### config.mk
export PLATFORM = ihp-sg13g2
export DESIGN_NAME = shift_seq_ctrl
export DESIGN_NICKNAME = d
export VERILOG_FILES = /design/src/rtl/shift_seq_ctrl.sv
export SDC_FILE = /design/constraint.sdc
export NUM_CORES = 1
export LEC_CHECK = 0
export BUFFER_PORTS_ARGS = -buffer_cell sg13g2_buf_2
export CORE_AREA = 20 20 83 86
export DETAILED_ROUTE_END_ITERATION = 10
export DIE_AREA = 0 0 103 106
export GPL_ROUTABILITY_DRIVEN = 0
export GPL_TIMING_DRIVEN = 0
export PLACE_DENSITY = 0.78
export SLEW_MARGIN = 5
export SYNTH_ARGS = -nofsm -noshare
export SYNTH_HDL_FRONTEND = slang
export SYNTH_SLANG_ARGS = --single-unit
### constraint.sdc
create_clock -name clk_i -period 2.8 [get_ports clk_i]
set_clock_uncertainty 0.1 [all_clocks]
set_input_delay 0.56 -clock clk_i [delete_from_list [all_inputs] [get_ports clk_i]]
set_output_delay 0.56 -clock clk_i [all_outputs]
set_load 0.03 [all_outputs]
### src/rtl/shift_seq_ctrl.sv
// Multi-cycle shift/rotate controller for the SimpleALU shift path.
// It accepts one op per handshake, shifts one bit per clock and holds the result until it is taken.
module shift_seq_ctrl #(
  parameter int unsigned WIDTH = 8
) (
  input  logic             clk_i,
  input  logic             rst_ni,
  input  logic             in_valid_i,
  output logic             in_ready_o,
  input  logic [1:0]       op_i,
  input  logic [WIDTH-1:0] a_i,
  input  logic [WIDTH-1:0] b_i,
  input  logic             flush_i,
  output logic             out_valid_o,
  input  logic             out_ready_i,
  output logic [WIDTH-1:0] result_o,
  output logic             busy_o
);

  localparam int unsigned CNT_W = $clog2(WIDTH + 1);
  localparam int unsigned LOG_W = $clog2(WIDTH);

  localparam logic [1:0] OpSll = 2'b00;
  localparam logic [1:0] OpSrl = 2'b01;
  localparam logic [1:0] OpRol = 2'b10;
  localparam logic [1:0] OpRor = 2'b11;

  typedef enum logic [1:0] {
    StIdle  = 2'b00,
    StShift = 2'b01,
    StDone  = 2'b10
  } state_e;

  state_e           state_q;
  logic [WIDTH-1:0] shreg_q;
  logic [CNT_W-1:0] cnt_q;
  logic [1:0]       op_q;
  logic             out_valid_q;
  logic             busy_q;

  logic [WIDTH-1:0] shreg_step;
  logic [CNT_W-1:0] steps_req;
  logic             accept;

  assign accept = in_valid_i && (state_q == StIdle);

  // Linear shifts saturate at WIDTH steps (result all zeros); rotates wrap modulo WIDTH.
  always_comb begin
    steps_req = '0;
    if (op_i == OpRol || op_i == OpRor) begin
      steps_req = CNT_W'(b_i[LOG_W-1:0]);
    end else if (b_i >= WIDTH'(WIDTH)) begin
      steps_req = CNT_W'(WIDTH);
    end else begin
      steps_req = CNT_W'(b_i);
    end
  end

  always_comb begin
    shreg_step = shreg_q;
    unique case (op_q)
      OpSll:   shreg_step = {shreg_q[WIDTH-2:0], 1'b0};
      OpSrl:   shreg_step = {1'b0, shreg_q[WIDTH-1:1]};
      OpRol:   shreg_step = {shreg_q[WIDTH-2:0], shreg_q[WIDTH-1]};
      OpRor:   shreg_step = {shreg_q[0], shreg_q[WIDTH-1:1]};
      default: shreg_step = shreg_q;
    endcase
  end

  always_ff @(posedge clk_i or negedge rst_ni) begin
    if (!rst_ni) begin
      state_q     <= StIdle;
      shreg_q     <= '0;
      cnt_q       <= '0;
      op_q        <= OpSll;
      out_valid_q <= 1'b0;
      busy_q      <= 1'b0;
    end else if (flush_i) begin
      // Abort drops the op but leaves the last result visible.
      state_q     <= StIdle;
      cnt_q       <= '0;
      out_valid_q <= 1'b0;
      busy_q      <= 1'b0;
    end else begin
      unique case (state_q)
        StIdle: begin
          if (accept) begin
            shreg_q <= a_i;
            op_q    <= op_i;
            cnt_q   <= steps_req;
            busy_q  <= 1'b1;
            if (steps_req == '0) begin
              state_q     <= StDone;
              out_valid_q <= 1'b1;
            end else begin
              state_q <= StShift;
            end
          end
        end
        StShift: begin
          shreg_q <= shreg_step;
          cnt_q   <= cnt_q - CNT_W'(1);
          if (cnt_q == CNT_W'(1)) begin
            state_q     <= StDone;
            out_valid_q <= 1'b1;
          end
        end
        StDone: begin
          if (out_ready_i) begin
            state_q     <= StIdle;
            out_valid_q <= 1'b0;
            busy_q      <= 1'b0;
          end
        end
        default: begin
          state_q     <= StIdle;
          out_valid_q <= 1'b0;
          busy_q      <= 1'b0;
        end
      endcase
    end
  end

  assign in_ready_o  = (state_q == StIdle);
  assign out_valid_o = out_valid_q;
  assign busy_o      = busy_q;
  assign result_o    = shreg_q;

endmodule
==> results of run 1 <==
[worst min-delay path, cell delays in order, from the launching register on]
cell,delay [ns]
dfrbpq_1,0.19
inv_1,0.04
a21oi_1,0.05
[cells in the mapped netlist, drive strengths merged]
library cell  instances
nand2b                3
a21oi                20
a21o                  3
dfrbpq               18
or2                   1
nor2b                10
o21ai                12
inv                   4
nor3                  4
mux2                 10
a221oi                1
and2                  3
nand2                 3
or3                   1
a22oi                 4
nand3                 4
buf                   8
nor2                 13
nand3b                2
nor4                  2
[power breakdown]
part	internal [mW]	total, mW	switching [mW]
clock	0.0377	0.0963	0.0585
sequential	0.426	0.464	0.0371
combinational	0.118	0.259	0.141
[per-stage QoR]
stage	hold slack [ns]	utilization [%]	worst slack, ns	instance area [um2]
final	0.215	62.8	1.28	2370
after global routing	0.244	62.8	1.19	2370
after CTS	0.222	62.8	1.27	2370
after detailed placement	0.202	61.3	1.30	2310
after global placement	0.196	59.8	1.32	2260
after floorplan	0.210	-	1.48	1970
[final cells by class]
class | count | share of cell area [%]
plain buffers | 8 | 3.52
clock buffers | 5 | 1.91
clock inverters | 2 | 0.459
inverters | 4 | 0.919
multi-input cells | 96 | 41.3
flip-flops and latches | 18 | 37.2
repair buffers | 40 | 14.7
[kinds of logic (layout without fill, tap and decap cells)]
family / after synthesis / in the layout / synth area share, %
compound gates: 40 / 40 / 19.7
buf+inv: 12 / 59 / 5.36
flops: 18 / 18 / 44.9
mux: 10 / 10 / 9.23
simple gates: 46 / 46 / 20.9
[registers in the layout, indices dropped and copies added (netlist names)]
| register | flops |
|---|---|
| cnt_q | 4 |
| busy_o | 1 |
| out_valid_o | 1 |
| state_q | 2 |
| result_o | 8 |
| op_q | 2 |
[path summary, 6_finish.rpt]
kind	start	to	slack [ns]	cells after the start
min in group asynchronous	rst_ni	result_o[7]	0.46	1
min reg2reg	out_valid_o	out_valid_o	0.22	2
max reg2reg	state_q[1]	state_q[1]	1.61	6
max in group asynchronous	rst_ni	result_o[2]	1.83	2
max	state_q[1]	in_ready_o	1.28	4
min	out_valid_o	out_valid_o	0.22	2
[per-layer routing]
| metal | part of all wire [%] | up-vias | wire length [um] |
|---|---|---|---|
| Metal1 | - | 548 | - |
| Metal2 | 53 | 456 | 2330 |
| Metal3 | 43 | 25 | 1900 |
| Metal4 | 3.3 | 0 | 142 |
| Metal5 | 0 | - | 0 |
==> results.sh, run 1 <==
export IMPL_outcome="finished clean"
export IMPL_layout_worst_path_cycle_share_pct=54.4
export IMPL_grt_overflow_total=0
export IMPL_rsz0062_at_grt="false"
export IMPL_ctsHoldBuffers=0
export IMPL_hold_violations=0
export IMPL_multi_input_area_um2=978
export IMPL_areaGrowthSynthToFinish_pct=20.6
export IMPL_critPathKind="flop to primary output"
export IMPL_max_stage_delay_ns=0.21
export IMPL_insertion_delay_ns=0.19
export IMPL_drc_errors=0
export IMPL_seq_area_um2=882
export IMPL_grtUsagemetal4_pct=0
export IMPL_powerDensity_nw_per_um2=345
export IMPL_synth_cells=126
export IMPL_ys_types=22
export IMPL_numCtsBuffers=5
export IMPL_fmax_ghz=0.656
export IMPL_setup_viol=0
export IMPL_drv_fanout=0
export IMPL_io_pins=34
export IMPL_worstHoldPathType="flop to flop"
export IMPL_final_nets=196
export IMPL_initial_core_util_pct=52.1
export IMPL_grt_pass1_vias=1077
export IMPL_fin_total_pwr_mw=0.819
export IMPL_root_buffer="buf_2"
export IMPL_cts_sinks=18
export IMPL_port_buffers=32
export IMPL_crit_path_top_delay_cell="dfrbpq_1"
export IMPL_die_h_um=106
export IMPL_top_usage_layer="Metal2"
export IMPL_leakage_nw=96.4
export IMPL_dp_hpwl_um=3470
export IMPL_path_cells="buf_4 > buf_1 > nor2_1 > buf_2"
export IMPL_metal3_usage_pct=8.53
export IMPL_worst_path_buf_inv=3
export IMPL_fin_tns_setup_ns=0
export IMPL_period_minus_slack_ns=1.52
export IMPL_ctsResizeCount=0
export IMPL_htreeDepth=2
export IMPL_cp_required_ns=2.14
export IMPL_critical_path_top_delay_family="buffers and inverters"
export IMPL_syn_nets=149
export IMPL_first_pass_iters=4
export IMPL_synth_area_top_cells="dfrbpq_1 (45%), a21oi_1 (9.2%), mux2_1 (9.2%)"
export IMPL_yosys_warnings=1
export IMPL_peakVddDrop_mv=2.57
export IMPL_layout_commonest_cell="buf_2"
export IMPL_drt_iter0_markers=63
export IMPL_instances_no_fill=173
export IMPL_die_area_um2=10900
export IMPL_clkTransAtPathRegs_ns=0.06
export IMPL_grt_usage_pct=6.02
export IMPL_final_max_slew_viol_count=0
export IMPL_num_fill_cells=218
export IMPL_place_inst=166
export IMPL_ys_seq_area_share_pct=44.9
export IMPL_clock_path_buffers=2
export IMPL_drt_wl_total_um=4370
export IMPL_relSlewSlack_pct=85.4
export IMPL_drive_gt1_share_pct=27.2
export IMPL_coreArea_um2=3770
export IMPL_wl_per_cell_um=25.2
export IMPL_grt_pass1_wl_um=6980
export IMPL_synth_top_cell_by_area="dfrbpq_1"
export IMPL_nWellTaps=0
export IMPL_n_antenna_cell=0
export IMPL_synth_top_area_share_pct=44.9
export IMPL_crit_arrival_ns=0.86
export IMPL_drt_vias_per_instance=5.95
export IMPL_cts_tree="built"
export IMPL_synth_seq_cells=18
export IMPL_syn_avg_cell_area_um2=15.6
export IMPL_dieWidth_um=103
export IMPL_synth_area_um2=1960
export IMPL_ant_nets=0
export IMPL_critPathLaunchType="flop"
export IMPL_final_cell_mix="buf_2 (43), a21oi_1 (20), dfrbpq_1 (18)"
export IMPL_grt_util_metal2_pct=16.8
export IMPL_critPathMaxFanout=8
export IMPL_antenna_found_initial=0
export IMPL_num_vias=1029
export IMPL_drv_cap=0
export IMPL_worst_pin_slew_ns=0.365
export IMPL_crit_path_end_kind="primary output"
export IMPL_grt_max_degree=9
export IMPL_rows=16
export IMPL_cts_setup_buffers=0
Power figures use the tool's default switching activity.
==> run 2: changes to the inputs <==
Settings changed: ABC_AREA from default to 1, PLACE_DENSITY 0.78 to 0.76.
Clock period 2.8 ns to 1.6 ns, I/O delays scaled along.
==> run 2 against run 1 <==
Effect of this change: sequential share of layout area grew 1.2 points; synthesized area shrank 3.4%; critical path type is now flop to flop; critical path depth grew 5; sequential power grew 110%; largest power group unchanged; die area is the same; critical endpoint is now result_o[4]; via count grew 4.6%.
==> results.sh, run 2 <==
export IMPL_htreeDepth=2
export IMPL_relSlewSlack_pct=90.1
export IMPL_layout_commonest_cell="buf_2"
export IMPL_cts_sinks=18
export IMPL_leakage_nw=104
export IMPL_outcome="finished clean"
export IMPL_drc_errors=0
export IMPL_final_nets=206
export IMPL_syn_avg_cell_area_um2=13.9
export IMPL_multi_input_area_um2=849
export IMPL_num_vias=1076
export IMPL_hold_violations=0
export IMPL_ys_types=21
export IMPL_die_area_um2=10900
export IMPL_drt_iter0_markers=67
export IMPL_syn_nets=160
export IMPL_rows=16
export IMPL_grt_pass1_vias=1033
export IMPL_numCtsBuffers=5
export IMPL_grt_max_degree=9
export IMPL_dieWidth_um=103
export IMPL_synth_cells=137
export IMPL_synth_area_top_cells="dfrbpq_1 (46%), a21oi_1 (11%), nand2_1 (7.6%)"
export IMPL_synth_area_um2=1900
export IMPL_powerDensity_nw_per_um2=843
export IMPL_cts_tree="built"
export IMPL_drv_cap=0
export IMPL_rsz0062_at_grt="false"
export IMPL_routed_top_layer="Metal4"
export IMPL_layout_worst_path_cycle_share_pct=83.4
export IMPL_ant_nets=0
export IMPL_n_antenna_cell=0
export IMPL_critPathLaunchType="flop"
export IMPL_cts_setup_buffers=0
export IMPL_clock_path_buffers=2
export IMPL_root_buffer="buf_2"
export IMPL_drt_wl_total_um=4070
export IMPL_critPathKind="flop to flop"
export IMPL_synth_top_area_share_pct=46.5
export IMPL_wl_per_cell_um=22.2
export IMPL_cp_startpoint="state_q[0]"
export IMPL_synth_top_cell_by_area="dfrbpq_1"
export IMPL_synth_seq_cells=18
export IMPL_grt_usage_pct=5.44
export IMPL_critPathMaxFanout=8
export IMPL_first_pass_iters=4
export IMPL_grt_pass1_wl_um=6340
export IMPL_nWellTaps=0
export IMPL_r2r_start="state_q[0]"
export IMPL_crit_path_end_kind="flop"
export IMPL_fmax_ghz=0.749
export IMPL_ctsResizeCount=0
export IMPL_final_max_slew_viol_count=0
export IMPL_netlist_top_cells_count="a21oi_1 (22), nand2_1 (20), dfrbpq_1 (18)"
export IMPL_areaGrowthSynthToFinish_pct=21.0
export IMPL_seq_area_um2=882
export IMPL_clkTransAtPathRegs_ns=0.06
export IMPL_yosysMostFrequentCell="a21oi_1"
export IMPL_num_fill_cells=216
export IMPL_peakVddDrop_mv=6.79
export IMPL_drive_gt1_share_pct=27.9
export IMPL_drv_fanout=0
export IMPL_ctsHoldBuffers=0
export IMPL_io_pins=34
export IMPL_antenna_found_initial=0
export IMPL_die_h_um=106
export IMPL_drt_vias_per_instance=5.88
export IMPL_grt_overflow_total=0
export IMPL_final_cell_mix="buf_2 (38), a21oi_1 (22), nand2_1 (20)"
export IMPL_largest_reg_flops=8
export IMPL_ys_seq_area_share_pct=46.5
export IMPL_instances_no_fill=183
export IMPL_route_metal3_wl_um=1770
export IMPL_worst_hold_startpoint="out_valid_o"
export IMPL_place_inst=176
export IMPL_coreArea_um2=3770
export IMPL_yosys_warnings=1
export IMPL_fin_tns_setup_ns=0
export IMPL_route_metal4_wl_um=105
export IMPL_ys_flop_type="dfrbpq_1"
export IMPL_port_buffers=33
export IMPL_insertion_delay_ns=0.19
export IMPL_worst_pin_slew_ns=0.247
export IMPL_crit_arrival_ns=1.30
export IMPL_dp_hpwl_um=3280
export IMPL_cp_required_ns=1.57
export IMPL_period_minus_slack_ns=1.34
export IMPL_initial_core_util_pct=50.3
export IMPL_setup_viol=0
export IMPL_worstHoldPathType="flop to flop"
export IMPL_wl_metal2_um=2190
[run 2: cell count changes after synthesis, moves of 3 or more]
cell     delta
and2_1      -3
nand3_1     +3
nand2_1    +17
buf_2       -6
nand2_2     +3
inv_1      +13
mux2_1     -10
a21o_1      -3
a22oi_1     +3
nor2b_1     -8
[run 2: final cells by class]
type	instances	share of cell area (%)
Clock buffer	5	1.97
Buffer	3	1.97
Sequential cell	18	38.4
Timing Repair Buffer	39	14.9
Clock inverter	2	0.474
Multi-Input combinational cell	96	37.0
Inverter	20	5.29
[run 2: power by group]
part	total, mW	internal [mW]	switching (mW)
clock network	0.167	0.0658	0.101
logic	0.782	0.287	0.495
registers	0.988	0.877	0.111
[run 2: cell families (layout without fill, tap and decap cells)]
family	after synthesis	after routing	synth area share, %
AO/OA/AOI/OAI	43	43	21.5
AND/OR/NAND/NOR	53	53	23.2
buffers and inverters	23	69	8.80
flip-flops	18	18	46.5
[run 2: worst max-delay path: stages (launching register included)]
cell and delay [ns]:
dfrbpq_1 0.24, inv_4 0.05, nor2_2 0.13, inv_4 0.05, buf_1 0.15, buf_8 0.12
buf_1 0.15, a21oi_2 0.08, o21ai_1 0.05, a22oi_1 0.08
[run 2: worst paths after layout]
check / endpoint / slack [ns] / depth (start not counted)
setup / recovery: result_o[4] / 0.26 / 9
hold / removal: out_valid_o / 0.20 / 2
setup reg to reg: result_o[4] / 0.26 / 9
hold reg to reg: out_valid_o / 0.20 / 2
max in group asynchronous: result_o[0] / 0.87 / 2
min in group asynchronous: result_o[5] / 0.22 / 1
[run 2: through the flow]
stage                     area [um2]  util (%)  hold WS [ns]  total power [mW]  setup slack, ns
after CTS                       2300      60.9         0.212              1.95            0.250
after detailed placement        2240      59.4         0.196              1.78            0.272
final                           2300      60.9         0.201              1.94            0.265
after floorplan                 1900         -         0.179              1.52            0.620
after global placement          2200      58.2         0.176              1.74            0.464
after global routing            2300      60.9         0.200              2.06            0.144
[run 2: routing by layer]
layer	vias to the layer above	track usage, %
Metal1	563	-
Metal2	490	14.8
Metal3	23	8.03
Metal4	0	0
Metal5	-	0
==> run 3: changes to the inputs <==
Clock period 1.6 ns to 1.4 ns, I/O delays scaled along.
==> run 3 against run 2 <==
Effect of this change: cell count is the same; first-iteration DRC count shrank 15%; non-clock buffer count is the same; wire length shrank 0.59%; utilization is essentially flat; combinational power grew 15%; worst setup slack lost 0.15 ns; sequential cell count is the same; critical path type unchanged; largest cell class unchanged; highest routed layer unchanged.
==> results.sh, run 3 (synthesis gave the netlist of run 2 again) <==
export IMPL_powerDensity_nw_per_um2=963
export IMPL_cp_required_ns=1.36
export IMPL_drive_gt1_share_pct=28.4
export IMPL_worst_pin_slew_ns=0.250
export IMPL_wl_per_cell_um=22.1
export IMPL_drt_vias_per_instance=5.94
export IMPL_peakVddDrop_mv=7.76
export IMPL_instances_no_fill=183
export IMPL_layout_commonest_cell="buf_2"
export IMPL_drt_iter0_markers=57
export IMPL_setup_viol=0
export IMPL_ctsHoldBuffers=0
export IMPL_clkTransAtPathRegs_ns=0.06
export IMPL_final_max_slew_viol_count=0
export IMPL_grt_overflow_total=0
export IMPL_largest_reg_flops=8
export IMPL_die_area_um2=10900
export IMPL_htreeDepth=2
export IMPL_rsz0062_at_grt="false"
export IMPL_drv_cap=0
export IMPL_initial_core_util_pct=50.3
export IMPL_cp_startpoint="state_q[0]"
export IMPL_numCtsBuffers=5
export IMPL_nWellTaps=0
export IMPL_n_antenna_cell=0
export IMPL_layout_worst_path_cycle_share_pct=91.8
export IMPL_drc_errors=0
export IMPL_r2r_setup_slack_ns=0.11
export IMPL_final_area_um2=2300
export IMPL_dieWidth_um=103
export IMPL_grt_max_degree=9
export IMPL_ctsResizeCount=0
export IMPL_num_fill_cells=217
export IMPL_dpl_cell_area_um2=2240
export IMPL_clock_path_buffers=2
export IMPL_areaGrowthSynthToFinish_pct=21.1
export IMPL_critPathMaxFanout=8
export IMPL_worstHoldPathType="primary input to flop"
export IMPL_ant_nets=0
export IMPL_io_pins=34
export IMPL_insertion_delay_ns=0.19
export IMPL_critPathKind="flop to flop"
export IMPL_final_cell_mix="buf_2 (39), a21oi_1 (22), nand2_1 (20)"
export IMPL_num_vias=1087
export IMPL_port_buffers=33
export IMPL_outcome="finished clean"
export IMPL_critPathLaunchType="flop"
export IMPL_place_inst=176
export IMPL_r2r_cells=9
export IMPL_fin_total_pwr_mw=2.21
export IMPL_cts_setup_buffers=0
export IMPL_crit_arrival_ns=1.25
export IMPL_dp_hpwl_um=3280
export IMPL_relSlewSlack_pct=90.0
export IMPL_coreArea_um2=3770
export IMPL_first_pass_iters=4
export IMPL_leakage_nw=104
export IMPL_hold_violations=0
export IMPL_drt_wl_total_um=4040
export IMPL_r2r_start="state_q[0]"
export IMPL_crit_path_end_kind="flop"
export IMPL_regToRegEndpoint="result_o[4]"
export IMPL_root_buffer="buf_2"
export IMPL_whs_ns=0.174
export IMPL_fmax_ghz=0.778
export IMPL_fin_tns_setup_ns=0
export IMPL_cts_sinks=18
export IMPL_grt_pass1_vias=1033
export IMPL_endpoint="result_o[4]"
export IMPL_period_minus_slack_ns=1.29
export IMPL_final_nets=206
export IMPL_grt_pass1_wl_um=6340
export IMPL_grt_usage_pct=5.44
export IMPL_rows=16
export IMPL_cts_tree="built"
export IMPL_die_h_um=106
export IMPL_drv_fanout=0
export IMPL_antenna_found_initial=0
-- run 3: cell types whose count changed in the layout (fill, tap and decap cells not counted) --
cell,previous run,this run
buf_1,7,6
buf_2,38,39
-- run 3: where the power goes --
part | total, mW | internal, mW | switching, mW
clock network | 0.190 | 0.0752 | 0.114
logic | 0.897 | 0.331 | 0.565
registers | 1.13 | 1.00 | 0.126
-- run 3: worst min-delay path by stage --
stage / start / slack, ns / depth (start not counted) / end
final: op_i[0] / 0.17 / 3 / op_q[0]
after global routing: op_i[0] / 0.16 / 3 / op_q[0]
after CTS: op_i[1] / 0.17 / 3 / op_q[1]
after detailed placement: out_valid_o / 0.20 / 2 / out_valid_o
after global placement: out_valid_o / 0.18 / 2 / out_valid_o
after floorplan: op_q[1] / 0.18 / 2 / op_q[1]
-- run 3: through the flow --
| step | utilization [%] | setup slack [ns] |
|---|---|---|
| finish | 60.9 | 0.115 |
| CTS | 60.9 | 0.0498 |
| detailed placement | 59.4 | 0.0725 |
| floorplan | - | 0.460 |
| global placement | 58.2 | 0.304 |
| global route | 60.9 | 0.0146 |
-- run 3: critical path, stage by stage, from the launching register on --
cell	delay, ns
dfrbpq_1	0.24
inv_4	0.05
nor2_2	0.13
inv_4	0.05
buf_2	0.12
buf_8	0.09
buf_1	0.15
a21oi_2	0.08
o21ai_1	0.05
a22oi_1	0.08
-- run 3: metal layers --
metal	routed length, um	global-route usage (%)	vias to the layer above
Metal1	-	-	563
Metal2	2110	14.8	481
Metal3	1750	8.03	43
Metal4	182	0	0
Metal5	0	0	-
-- run 3: layout make-up --
cell class / count / area (um2) / share of cell area, %
Sequential cell: 18 / 882 / 38.4
Multi-Input combinational cell: 96 / 849 / 36.9
Timing Repair Buffer: 39 / 345 / 15.0
Inverter: 20 / 122 / 5.29
Clock buffer: 5 / 45.4 / 1.97
Buffer: 3 / 45.4 / 1.97
Clock inverter: 2 / 10.9 / 0.474
